$ cat src/rtl/pdm_pkg.sv
// Shared types and default configuration for the PDM microphone receiver.
package pdm_pkg;

    typedef enum logic [1:0] {
        IDLE    = 2'd0,
        ARMED   = 2'd1,
        FIRE    = 2'd2,
        HOLDOFF = 2'd3
    } clap_state_t;

    localparam int DEF_CLK_HALF_DIV    = 20;
    localparam int DEF_WINDOW          = 64;
    localparam int DEF_THRESH          = 16;
    localparam int DEF_HOLD_SAMPLES    = 2;
    localparam int DEF_HOLDOFF_SAMPLES = 1000;

    localparam int CNT_W = 16;

endpackage

$ cat src/rtl/pdm_decimator.sv
// Mic clock divider, synchronized PDM capture on mic_clk falling edges and
// ones-count decimation over WINDOW bits.
module pdm_decimator
    import pdm_pkg::*;
#(
    parameter int CLK_HALF_DIV = DEF_CLK_HALF_DIV,
    parameter int WINDOW       = DEF_WINDOW
) (
    input  logic                     clk,
    input  logic                     rst,
    input  logic                     enable,
    input  logic                     mic_data,
    output logic                     mic_clk,
    output logic [$clog2(WINDOW):0]  sample,
    output logic                     sample_valid
);

    localparam int DW = (CLK_HALF_DIV > 1) ? $clog2(CLK_HALF_DIV) : 1;
    localparam int BW = $clog2(WINDOW);
    localparam int SW = BW + 1;

    logic          sync1, sync2;
    logic [DW-1:0] div_cnt;
    logic [BW-1:0] bit_cnt;
    logic [SW-1:0] acc;
    logic          div_tc, fall, last_bit;

    assign div_tc   = (div_cnt == DW'(CLK_HALF_DIV - 1));
    assign fall     = enable && div_tc && mic_clk;
    assign last_bit = (bit_cnt == BW'(WINDOW - 1));

    always_ff @(posedge clk or posedge rst) begin
        if (rst) begin
            sync1 <= 1'b0;
            sync2 <= 1'b0;
        end else begin
            sync1 <= mic_data;
            sync2 <= sync1;
        end
    end

    // The final bit of a window goes straight into sample so the accumulator
    // can restart at zero without dropping it.
    always_ff @(posedge clk or posedge rst) begin
        if (rst) begin
            div_cnt      <= '0;
            mic_clk      <= 1'b0;
            bit_cnt      <= '0;
            acc          <= '0;
            sample       <= '0;
            sample_valid <= 1'b0;
        end else if (!enable) begin
            div_cnt      <= '0;
            mic_clk      <= 1'b0;
            bit_cnt      <= '0;
            acc          <= '0;
            sample_valid <= 1'b0;
        end else begin
            sample_valid <= 1'b0;
            if (div_tc) begin
                div_cnt <= '0;
                mic_clk <= ~mic_clk;
            end else begin
                div_cnt <= div_cnt + 1'b1;
            end
            if (fall) begin
                if (last_bit) begin
                    sample       <= acc + SW'(sync2);
                    sample_valid <= 1'b1;
                    acc          <= '0;
                    bit_cnt      <= '0;
                end else begin
                    acc     <= acc + SW'(sync2);
                    bit_cnt <= bit_cnt + 1'b1;
                end
            end
        end
    end

endmodule

$ cat src/rtl/pdm_mic_receiver.sv
// PDM microphone receiver with optional clap detector (macro PDM_CLAP_DETECT_EN);
// without the macro jump is tied low and only decimated samples are produced.
module pdm_mic_receiver
    import pdm_pkg::*;
#(
    parameter int CLK_HALF_DIV    = DEF_CLK_HALF_DIV,
    parameter int WINDOW          = DEF_WINDOW,
    parameter int THRESH          = DEF_THRESH,
    parameter int HOLD_SAMPLES    = DEF_HOLD_SAMPLES,
    parameter int HOLDOFF_SAMPLES = DEF_HOLDOFF_SAMPLES
) (
    input  logic                     CLK100MHZ,
    input  logic                     reset,
    input  logic                     enable,
    input  logic                     mic_data,
    output logic                     mic_clk,
    output logic [$clog2(WINDOW):0]  sample,
    output logic                     sample_valid,
    output logic                     jump
);

    localparam int SW = $clog2(WINDOW) + 1;

    if (WINDOW < 4 || WINDOW > 256 || (WINDOW & (WINDOW - 1)) != 0) begin : g_bad_window
        $error("pdm_mic_receiver: WINDOW must be a power of two in 4..256");
    end
    if (THRESH < 1 || THRESH > WINDOW / 2) begin : g_bad_thresh
        $error("pdm_mic_receiver: THRESH must be in 1..WINDOW/2");
    end
    if (HOLD_SAMPLES < 1 || HOLDOFF_SAMPLES < 1 || HOLDOFF_SAMPLES > 65535) begin : g_bad_hold
        $error("pdm_mic_receiver: HOLD_SAMPLES >= 1, HOLDOFF_SAMPLES in 1..65535");
    end

    pdm_decimator #(
        .CLK_HALF_DIV (CLK_HALF_DIV),
        .WINDOW       (WINDOW)
    ) u_decimator (
        .clk          (CLK100MHZ),
        .rst          (reset),
        .enable       (enable),
        .mic_data     (mic_data),
        .mic_clk      (mic_clk),
        .sample       (sample),
        .sample_valid (sample_valid)
    );

`ifdef PDM_CLAP_DETECT_EN
    localparam logic [SW-1:0] HALF = SW'(WINDOW / 2);

    clap_state_t      state, state_nx;
    logic [CNT_W-1:0] loud_cnt, loud_nx;
    logic [CNT_W-1:0] hold_cnt, hold_nx;
    logic [SW-1:0]    amp;
    logic             loud;

    // Subtract in whichever order stays non-negative; SW bits cover 0..WINDOW.
    assign amp  = (sample >= HALF) ? (sample - HALF) : (HALF - sample);
    assign loud = (int'(amp) >= THRESH);

    always_ff @(posedge CLK100MHZ or posedge reset) begin
        if (reset) begin
            state    <= IDLE;
            loud_cnt <= '0;
            hold_cnt <= '0;
        end else if (!enable) begin
            state    <= IDLE;
            loud_cnt <= '0;
            hold_cnt <= '0;
        end else begin
            state    <= state_nx;
            loud_cnt <= loud_nx;
            hold_cnt <= hold_nx;
        end
    end

    always_comb begin
        state_nx = state;
        loud_nx  = loud_cnt;
        hold_nx  = hold_cnt;
        jump     = enable && (state == FIRE);
        case (state)
            IDLE: begin
                if (sample_valid && loud) begin
                    state_nx = (HOLD_SAMPLES <= 1) ? FIRE : ARMED;
                    loud_nx  = (HOLD_SAMPLES <= 1) ? '0 : CNT_W'(1);
                end
            end
            ARMED: begin
                if (sample_valid) begin
                    if (!loud) begin
                        state_nx = IDLE;
                        loud_nx  = '0;
                    end else if (int'(loud_cnt) + 1 >= HOLD_SAMPLES) begin
                        state_nx = FIRE;
                        loud_nx  = '0;
                    end else begin
                        loud_nx = loud_cnt + 1'b1;
                    end
                end
            end
            FIRE: begin
                state_nx = HOLDOFF;
                hold_nx  = '0;
            end
            HOLDOFF: begin
                if (sample_valid) begin
                    if (int'(hold_cnt) + 1 >= HOLDOFF_SAMPLES) begin
                        state_nx = IDLE;
                        hold_nx  = '0;
                    end else begin
                        hold_nx = hold_cnt + 1'b1;
                    end
                end
            end
            default: state_nx = IDLE;
        endcase
    end
`else
    assign jump = 1'b0;
`endif

endmodule

$ cat config.mk
export PLATFORM = ihp-sg13g2
export DESIGN_NAME = pdm_mic_receiver
export DESIGN_NICKNAME = d
export VERILOG_FILES = /design/src/rtl/pdm_pkg.sv /design/src/rtl/pdm_decimator.sv /design/src/rtl/pdm_mic_receiver.sv
export SDC_FILE = /design/constraint.sdc
export NUM_CORES = 1
export LEC_CHECK = 0
export ABC_AREA = 1
export ABC_CLOCK_PERIOD_IN_PS = 1300
export BUFFER_PORTS_ARGS = -buffer_cell sg13g2_buf_1
export CORE_UTILIZATION = 55
export DETAILED_ROUTE_END_ITERATION = 6
export PLACE_DENSITY = 0.78
export SLEW_MARGIN = 20
export SYNTH_ARGS = -nofsm -noshare
export SYNTH_HDL_FRONTEND = slang
export SYNTH_SLANG_ARGS = --single-unit
$ cat constraint.sdc
create_clock -name CLK100MHZ -period 1.3 [get_ports CLK100MHZ]
set_input_delay 0.065 -clock CLK100MHZ [delete_from_list [all_inputs] [get_ports CLK100MHZ]]
set_output_delay 0.065 -clock CLK100MHZ [all_outputs]
set_load 0.05 [all_outputs]
==> run metrics, run 1 <==
CTS clock-pin slew for the worst setup and hold paths 0.06 ns; worst skew pair latency 0.24 ns; share of Yosys cell area claimed by the top area cell type 59.5%; placed inst area between 2000 and 3000 um^2; critical path, cell by cell nand2_2, nor2_2, nand2_2, nor2_2, nand2_2, nand2b_2, buf_2, o21ai_1; Synthesized Nets ~150; Post-synth top cells 29 x dfrbpq_1, 27 x nand2_1, 19 x inv_1, 17 x o21ai_1, 10 x nor2_1; Final setup viols 0; cells after synthesis about 140; worst clock skew roughly 0.011 ns; Sequential Power Share about three quarters; worst vdd ir 7.24 mV; global-route wire length before repair approximately 6 mm; relative slew slack between 90% and 100%; DR iter-0 viols 81; Peak Freq around 860 MHz; top cells by area, synth dfrbpq_1 60%, nand2_1 8.2%, o21ai_1 6.5%, inv_1 4.3%, nor2_1 3.0%; worst flop-to-flop path startpoint u_decimator.bit_cnt[0]; hold depth 3; die height approximately 100 um; Syn-to-layout area delta 10.6%; Overflow after GRT 0; post-synth top area cell dfrbpq_1; GPL Wtd Cong between 0.4 and 0.5; share of cells above drive strength 1 13.7%; min-delay src enable; H-tree depth 3; dominant synthesized flop cell dfrbpq_1; Setup WS pre-CTS about 0.11 ns; Mapped Avg Cell Area around 17 um^2; Routed WL around 3.5 mm; die width just over 100 um; Root Driver buf_2; core area 4190 um^2; Fill cells around 210; status finished, final reports clean; final net count approximately 180; initial antenna violation count 0; Syn. warnings 1; total die area ~10,000 um^2; Final Worst Setup Slack ~0.14 ns; Internal 1.39 mW; Logic pwr share under 10%; WL/cell about 20 um; post-route minimum period around 1.2 ns; ant diodes 0; TritonRoute pass-1 iters 4; CTS tree built; final setup TNS 0 ns; Post-CTS Resized 0; Final Max Slew Viols 0; synthesized area approximately 2400 um^2; # IOs 14; Sequential Area around 1400 um^2; vias per cell 5.68; distinct cell type count after synthesis 24; area occupied by multi-input gates between 800 and 900 um^2; max-fanout violation count 0; Clk pwr share approximately a fifth; arrival time worst endpoint about 1.3 ns; CTS buffer count 9; DRC 0; Switch Pwr between 0.2 and 0.3 mW; Final Cell Area 2640 um^2; register area share after synthesis slightly below 60%; Crit path top cell by count nand2_2; number of global-route vias before repair around 1,100; Net Sw Frac 16.4%; Slowest-stage cell, CP dfrbpq_1; Final Cycle Share a little under 90%; FF+latch count, synth 29; Vias around 1,000; GRT Util Overall about 5.5%; R2R Setup Slk 0.14 ns; crit end category flop; cell row count 17; Hold Crit Class input port to flop; P per Cell Area 628 nW/um^2; Critical Path Start Type flop; Port-buffer cells 12; clock sink count 29; post-route ant nets 0; initial core utilization between 50 and 60%; post-detail-place hpwl between 2 and 3 mm; maximum cell stage delay along the critical path ~0.22 ns; total power 1.66 mW; Tap Count 0; largest net degree at the start of global routing 9; Worst EP required ~1.4 ns; most common cell in the netlist dfrbpq_1; Slew @ Worst Pin around 0.24 ns; critical path type flop to flop; r2r endpoint u_decimator.sample[3]; critical path peak fanout 5; Inst Count DP between 150 and 200; worst-case clock buffer depth 2; final hold violation count 0; Pleak 109 nW; fin cells 175; Worst Hold Endpoint u_decimator.bit_cnt[3]; Max Cap Viol 0; RSZ-0062 raised after global routing no; reg2reg path depth 8
==> registers in the layout (all words and copies together) (netlist names) <==
signal and flops:
u_decimator.acc 7, u_decimator.bit_cnt 6, u_decimator.div_cnt 5, u_decimator.mic_clk 1, u_decimator.sample 7, u_decimator.sample_valid 1
u_decimator.sync1 1, u_decimator.sync2 1
==> critical path: cells and delay by family, from the launching register on <==
family / cells / cell delay [ns]
AOI/OAI and AO/OA: 1 / 0.09
buffers and inverters: 1 / 0.11
and+or+nand+nor: 6 / 0.62
DFF: 1 / 0.22
==> repair_timing <==
action                                 in CTS  in global routing
hold buffers                                1                  0
setup endpoints to repair                   0                  1
setup buffers                               0                  2
endpoints found under the hold margin       1                  0
==> worst max path at each step <==
stage | end | startpoint | cells past startpoint
after floorplan | u_decimator.sample[5] | u_decimator.mic_clk | 5
after global placement | u_decimator.sample[5] | u_decimator.bit_cnt[0] | 8
after detailed placement | u_decimator.sample[3] | u_decimator.bit_cnt[0] | 8
after CTS | u_decimator.sample[3] | u_decimator.bit_cnt[0] | 8
after global routing | u_decimator.bit_cnt[1] | u_decimator.div_cnt[0] | 8
final | u_decimator.sample[3] | u_decimator.bit_cnt[0] | 8
==> per-stage QoR <==
step,utilization [%],hold WS (ns)
2_1_floorplan,-,0.0972
3_3_place_gp,59.6,0.150
3_5_place_dp,59.6,0.151
4_1_cts,62.4,0.0687
5_1_grt,62.9,0.0554
6_report,62.9,0.0800
==> power by group through the flow <==
stage	logic, mW	clock network [mW]	registers (mW)
finish	0.0740	0.350	1.23
global route	0.0814	0.402	1.23
CTS	0.0745	0.362	1.23
detailed placement	0.0717	0	1.25
global placement	0.0700	0	1.25
floorplan	0.0366	0	1.26
==> routing by layer <==
metal | wire length, um | GRT usage [%] | up-vias
Metal5 | 0 | 0 | -
Metal4 | 73 | 0 | 0
Metal3 | 1440 | 8.13 | 21
Metal2 | 2010 | 15.0 | 439
Metal1 | - | - | 534
==> kinds of logic (layout without fill, tap and decap cells) <==
family,after synthesis,count (layout),share of synthesized area [%]
AOI/OAI and AO/OA,25,25,9.73
other,1,1,0.304
buffers and inverters,22,55,5.93
and+or+nand+nor,61,61,22.1
xor gates and xnor gates,4,4,2.43
DFF,29,29,59.5
==> layout by cell type (no fill, tap or decap) <==
cell / count
a21oi_1: 6
nor3_1: 3
a22oi_1: 1
nor3_2: 2
and2_1: 2
nand4_1: 1
xnor2_1: 2
tielo: 1
inv_2: 1
nand2b_2: 1
buf_2: 10
o21ai_1: 17
nand2_1: 27
buf_1: 20
dfrbpq_1: 29
nor2_2: 3
buf_4: 1
inv_1: 22
a21o_1: 1
nor2b_2: 1
nand3_1: 3
nor2b_1: 3
dlygate4sd3_1: 1
nor2_1: 10
xor2_1: 2
nand2_2: 5
==> layout make-up <==
cell class / instances / area share, %
Sequential cell: 29 / 53.9
Multi-Input combinational cell: 90 / 30.9
Tie cell: 1 / 0.275
Clock buffer: 9 / 3.09
Inverter: 20 / 4.20
Timing Repair Buffer: 23 / 7.02
Clock inverter: 3 / 0.619
Power figures use the tool's default switching activity.
==> run 2: changes to the inputs <==
--- a/config.mk
+++ b/config.mk
@@ -11,5 +11,5 @@
 export CORE_UTILIZATION = 55
 export DETAILED_ROUTE_END_ITERATION = 6
-export PLACE_DENSITY = 0.78
+export PLACE_DENSITY = 0.81
 export SLEW_MARGIN = 20
 export SYNTH_ARGS = -nofsm -noshare
==> constraint.sdc (replaced) <==
create_clock -name CLK100MHZ -period 1.3 [get_ports CLK100MHZ]
set_input_delay 0.065 -clock CLK100MHZ [delete_from_list [all_inputs] [get_ports CLK100MHZ]]
set_output_delay 0.065 -clock CLK100MHZ [all_outputs]
set_load 0.005 [all_outputs]
==> run metrics, run 2 (same netlist as run 1, synthesis figures left out) <==
min-delay src enable; DRC 0; Slew @ Worst Pin 0.229 ns; critical path peak fanout 8; number of global-route vias before repair approximately 1,000; most frequent cells in the layout 29 x dfrbpq_1, 27 x nand2_1, 22 x inv_1; CTS tree built; post-detail-place hpwl between 2 and 3 mm; DR iter-0 viols 43; Syn-to-layout area delta 10.3%; core area approximately 4200 um^2; worst skew pair latency 0.23 ns; P per Cell Area 622 nW/um^2; vias per cell about 5.7; Pleak 109 nW; Critical Path Start Type flop; max-fanout violation count 0; crit end category flop; TritonRoute pass-1 iters 4; Port-buffer cells 12; worst vdd ir 6.41 mV; critical path type flop to flop; CTS clock-pin slew for the worst setup and hold paths 0.06 ns; Max Cap Viol 0; global-route wire length before repair between 6 and 7 mm; initial antenna violation count 0; clock sink count 29; post-route ant nets 0; Peak Freq between 800 and 900 MHz; share of cells above drive strength 1 between 10% and 20%; initial core utilization between 50% and 60%; Final Cycle Share about nine tenths; worst-case clock buffer depth 2; WL/cell roughly 21 um; Final Max Slew Viols 0; commonest non-fill, non-tap cell in the layout dfrbpq_1; Worst EP required 1.39 ns; total power approximately 1.6 mW; Core Util, Final between 60 and 70%; status finished, final reports clean; cell row count 17; Overflow after GRT 0; die height around 100 um; Hold Crit Class input port to flop; GRT Util Overall around 5.6%; CP startpoint u_decimator.bit_cnt[0]; relative slew slack 90.9%; Tap Count 0; total die area just over 10,000 um^2; ant diodes 0; die width between 100 and 150 um; GPL Wtd Cong between 0.4 and 0.5; Root Driver buf_2; largest net degree at the start of global routing 9; top flop regs u_decimator.acc (7), u_decimator.sample (7), u_decimator.bit_cnt (6); arrival time worst endpoint about 1.3 ns; # IOs 14; final net count ~180; Inst Count DP 160; CTS buffer count 9; Vias between 1,000 and 1,500; H-tree depth 3; Final setup viols 0; worst clock skew ~0.011 ns; Routed WL approximately 3.7 mm; post-route minimum period approximately 1.2 ns; worst flop-to-flop path startpoint u_decimator.bit_cnt[0]; final hold violation count 0; fin cells between 150 and 200
run 2: metal layers:
metal | track usage [%] | up-vias | routed length, um | share of wire [%]
Metal1 | - | 537 | - | -
Metal2 | 14.7 | 445 | 2060 | 56
Metal5 | 0 | - | 0 | 0
Metal3 | 8.40 | 23 | 1480 | 40
Metal4 | 0.190 | 0 | 117 | 3.2
run 2: power breakdown:
part	switching, mW	internal, mW
Sequential	0.00994	1.22
Clock	0.203	0.142
Combinational	0.0374	0.0207
run 2: cell type report:
cell class / count / area (um^2)
Clock buffer: 9 / 81.6
Clock inverter: 3 / 16.3
Fill cell: 213 / 1560
Inverter: 20 / 111
Multi-Input combinational cell: 90 / 816
Sequential cell: 29 / 1420
Tie cell: 1 / 7.26
Timing Repair Buffer: 23 / 178
run 2: path summary, 6_finish.rpt:
path | slack, ns | depth (start not counted) | endpoint
max in group asynchronous | 0.85 | 3 | u_decimator.div_cnt[2]
min in group asynchronous | 0.14 | 2 | u_decimator.bit_cnt[5]
worst min register to register | 0.20 | 0 | u_decimator.sync2
worst min-delay path | 0.10 | 3 | u_decimator.bit_cnt[3]
worst max register to register | 0.11 | 8 | u_decimator.sample[1]
worst max-delay path | 0.11 | 8 | u_decimator.sample[1]
run 2: repair_timing:
item                       in CTS  in global routing
setup buffers                   0                  2
hold buffers                    1                  0
resized for setup               0                  1
setup endpoints to repair       0                  5
hold endpoints to repair        1                  0
run 2: worst max-delay path: stages (launching register included):
cell      delay [ns]
dfrbpq_1        0.22
nand2_2         0.08
nor2_2          0.11
nand2_2         0.08
nor2_2          0.09
nand2_2         0.09
nand2b_2        0.15
buf_2           0.13
o21ai_1         0.10
run 2: through the flow:
step | worst slack, ns | area [um^2] | setup TNS [ns] | hold slack (ns)
2_1_floorplan | 0.317 | 2390 | 0 | 0.0972
6_report | 0.108 | 2630 | 0 | 0.102
3_5_place_dp | 0.0930 | 2500 | 0 | 0.151
5_1_grt | -0.0101 | 2630 | -0.0101 | 0.0933
3_3_place_gp | 0.192 | 2500 | 0 | 0.150
4_1_cts | 0.0653 | 2610 | 0 | 0.0974
==> run 3: changes to the inputs <==
ABC_CLOCK_PERIOD_IN_PS = 1500   (was 1300)
CORE_UTILIZATION = 57   (was 55)
PLACE_DENSITY = 0.83   (was 0.81)
clock period = 1.5 ns   (was 1.3 ns; I/O delays follow)
==> run metrics, run 3 (same netlist as run 1, synthesis figures left out) <==
status finished, final reports clean; max-fanout violation count 0; GRT Util Overall 5.92%; Pleak 92.0 nW; R2R Setup Slk about 0.29 ns; arrival time worst endpoint around 1.3 ns; H-tree depth 3; Fill cells 192; post-detail-place hpwl 2.76 mm; final hold violation count 0; worst vdd ir 6.64 mV; die width around 100 um; clock sink count 29; worst skew pair latency 0.24 ns; share of cells above drive strength 1 12.8%; GPL Wtd Cong roughly 0.45; Syn-to-layout area delta 9.28%; most frequent cells in the layout 29 x dfrbpq_1, 27 x nand2_1, 22 x inv_1; placed inst area 2490 um^2; die height between 90 and 100 um; Peak Freq around 820 MHz; post-route ant nets 0; relative slew slack between 90% and 100%; total die area between 9000 and 10,000 um^2; CTS clock-pin slew for the worst setup and hold paths roughly 0.060 ns; Routed WL about 3.6 mm; DRC 0; Port-buffer cells 12; P per Cell Area 544 nW/um^2; initial antenna violation count 0; vias per cell 5.74; Max Cap Viol 0; Top Layer Used Metal4; Tap Count 0; Final setup viols 0; TritonRoute pass-1 iters 4; initial core utilization 61.3%; Hold Crit Class input port to asynchronous set/reset pin; CTS buffer count 9; top flop regs u_decimator.acc (7), u_decimator.sample (7), u_decimator.bit_cnt (6); routed wl Metal4 115 um; WL/cell roughly 21 um; critical path type flop to flop; commonest non-fill, non-tap cell in the layout dfrbpq_1; Vias approximately 990; Overflow after GRT 0; Final Cycle Share around four fifths; Critical Path Start Type flop; CTS tree built; Worst EP required roughly 1.6 ns; post-route minimum period about 1.2 ns; Slew @ Worst Pin ~0.22 ns; # IOs 14; global-route wire length before repair approximately 6.1 mm; worst clock skew 0.0160 ns; core area approximately 3900 um^2; final net count 175; cell row count 16; Post-CTS Resized 0; largest net degree at the start of global routing 9; Metal2 WL 2.01 mm; DR iter-0 viols 100; number of global-route vias before repair 1,021; Metal3 wire length 1.45 mm; crit end category flop; Final Max Slew Viols 0; ant diodes 0; final setup TNS 0 ns; RSZ-0062 raised after global routing no; Final Cell Area about 2600 um^2; worst-case clock buffer depth 2; Root Driver buf_2; critical path peak fanout 8
## run 3: cell types whose count changed in the layout (fill, tap and decap cells not counted)
cell   change
buf_2      -1
buf_1      -2
## run 3: cell type report
type	count	area, um^2	area share, %
clock buffer	9	81.6	3.13
clock inverter	3	16.3	0.626
inverter	20	111	4.24
multi-input combinational	90	816	31.3
sequential	29	1420	54.5
tie	1	7.26	0.278
timing repair buffer	20	154	5.92
## run 3: per-stage QoR
stage | power (mW) | setup slack [ns] | cells | hold slack [ns] | utilization (%)
floorplan | 1.11 | 0.517 | 142 | 0.107 | -
global placement | 1.13 | 0.386 | 159 | 0.159 | 64.1
detailed placement | 1.13 | 0.342 | 159 | 0.160 | 64.1
CTS | 1.42 | 0.310 | 172 | 0.0773 | 67.0
global route | 1.46 | 0.197 | 172 | 0.0740 | 67.0
finish | 1.42 | 0.285 | 172 | 0.0854 | 67.0
## run 3: where the power goes
| group | total [mW] | switching, mW | internal [mW] |
|---|---|---|---|
| Combinational | 0.0494 | 0.0315 | 0.0179 |
| Clock | 0.299 | 0.176 | 0.123 |
| Sequential | 1.07 | 0.00881 | 1.06 |
| Total | 1.42 | 0.216 | 1.20 |
## run 3: routing by layer
layer   GRT usage (%)  up-vias
Metal1              -      528
Metal2           16.2      437
Metal3           8.18       22
Metal4          0.351        0
Metal5              0        -
## run 3: final timing paths
path | start | to | depth (start not counted)
worst min-delay path | reset | u_decimator.acc[0] | 2
worst max-delay path | u_decimator.bit_cnt[0] | u_decimator.sample[1] | 8
worst min register to register | u_decimator.sync1 | u_decimator.sync2 | 0
worst max register to register | u_decimator.bit_cnt[0] | u_decimator.sample[1] | 8
max in group asynchronous | reset | u_decimator.acc[3] | 3
min in group CLK100MHZ | enable | u_decimator.bit_cnt[3] | 3
## run 3: critical path, stage by stage, from the launching register on
cell and delay, ns:
dfrbpq_1 0.22, nand2_2 0.09, nor2_2 0.09, nand2_2 0.08, nor2_2 0.09, nand2_2 0.10
nand2b_2 0.15, buf_1 0.15, o21ai_1 0.10
## run 3: what timing repair did
item | 4_1_cts | 5_1_grt
hold buffers | 1 | 0
hold endpoints to repair | 1 | 0
setup buffers | 0 | 0
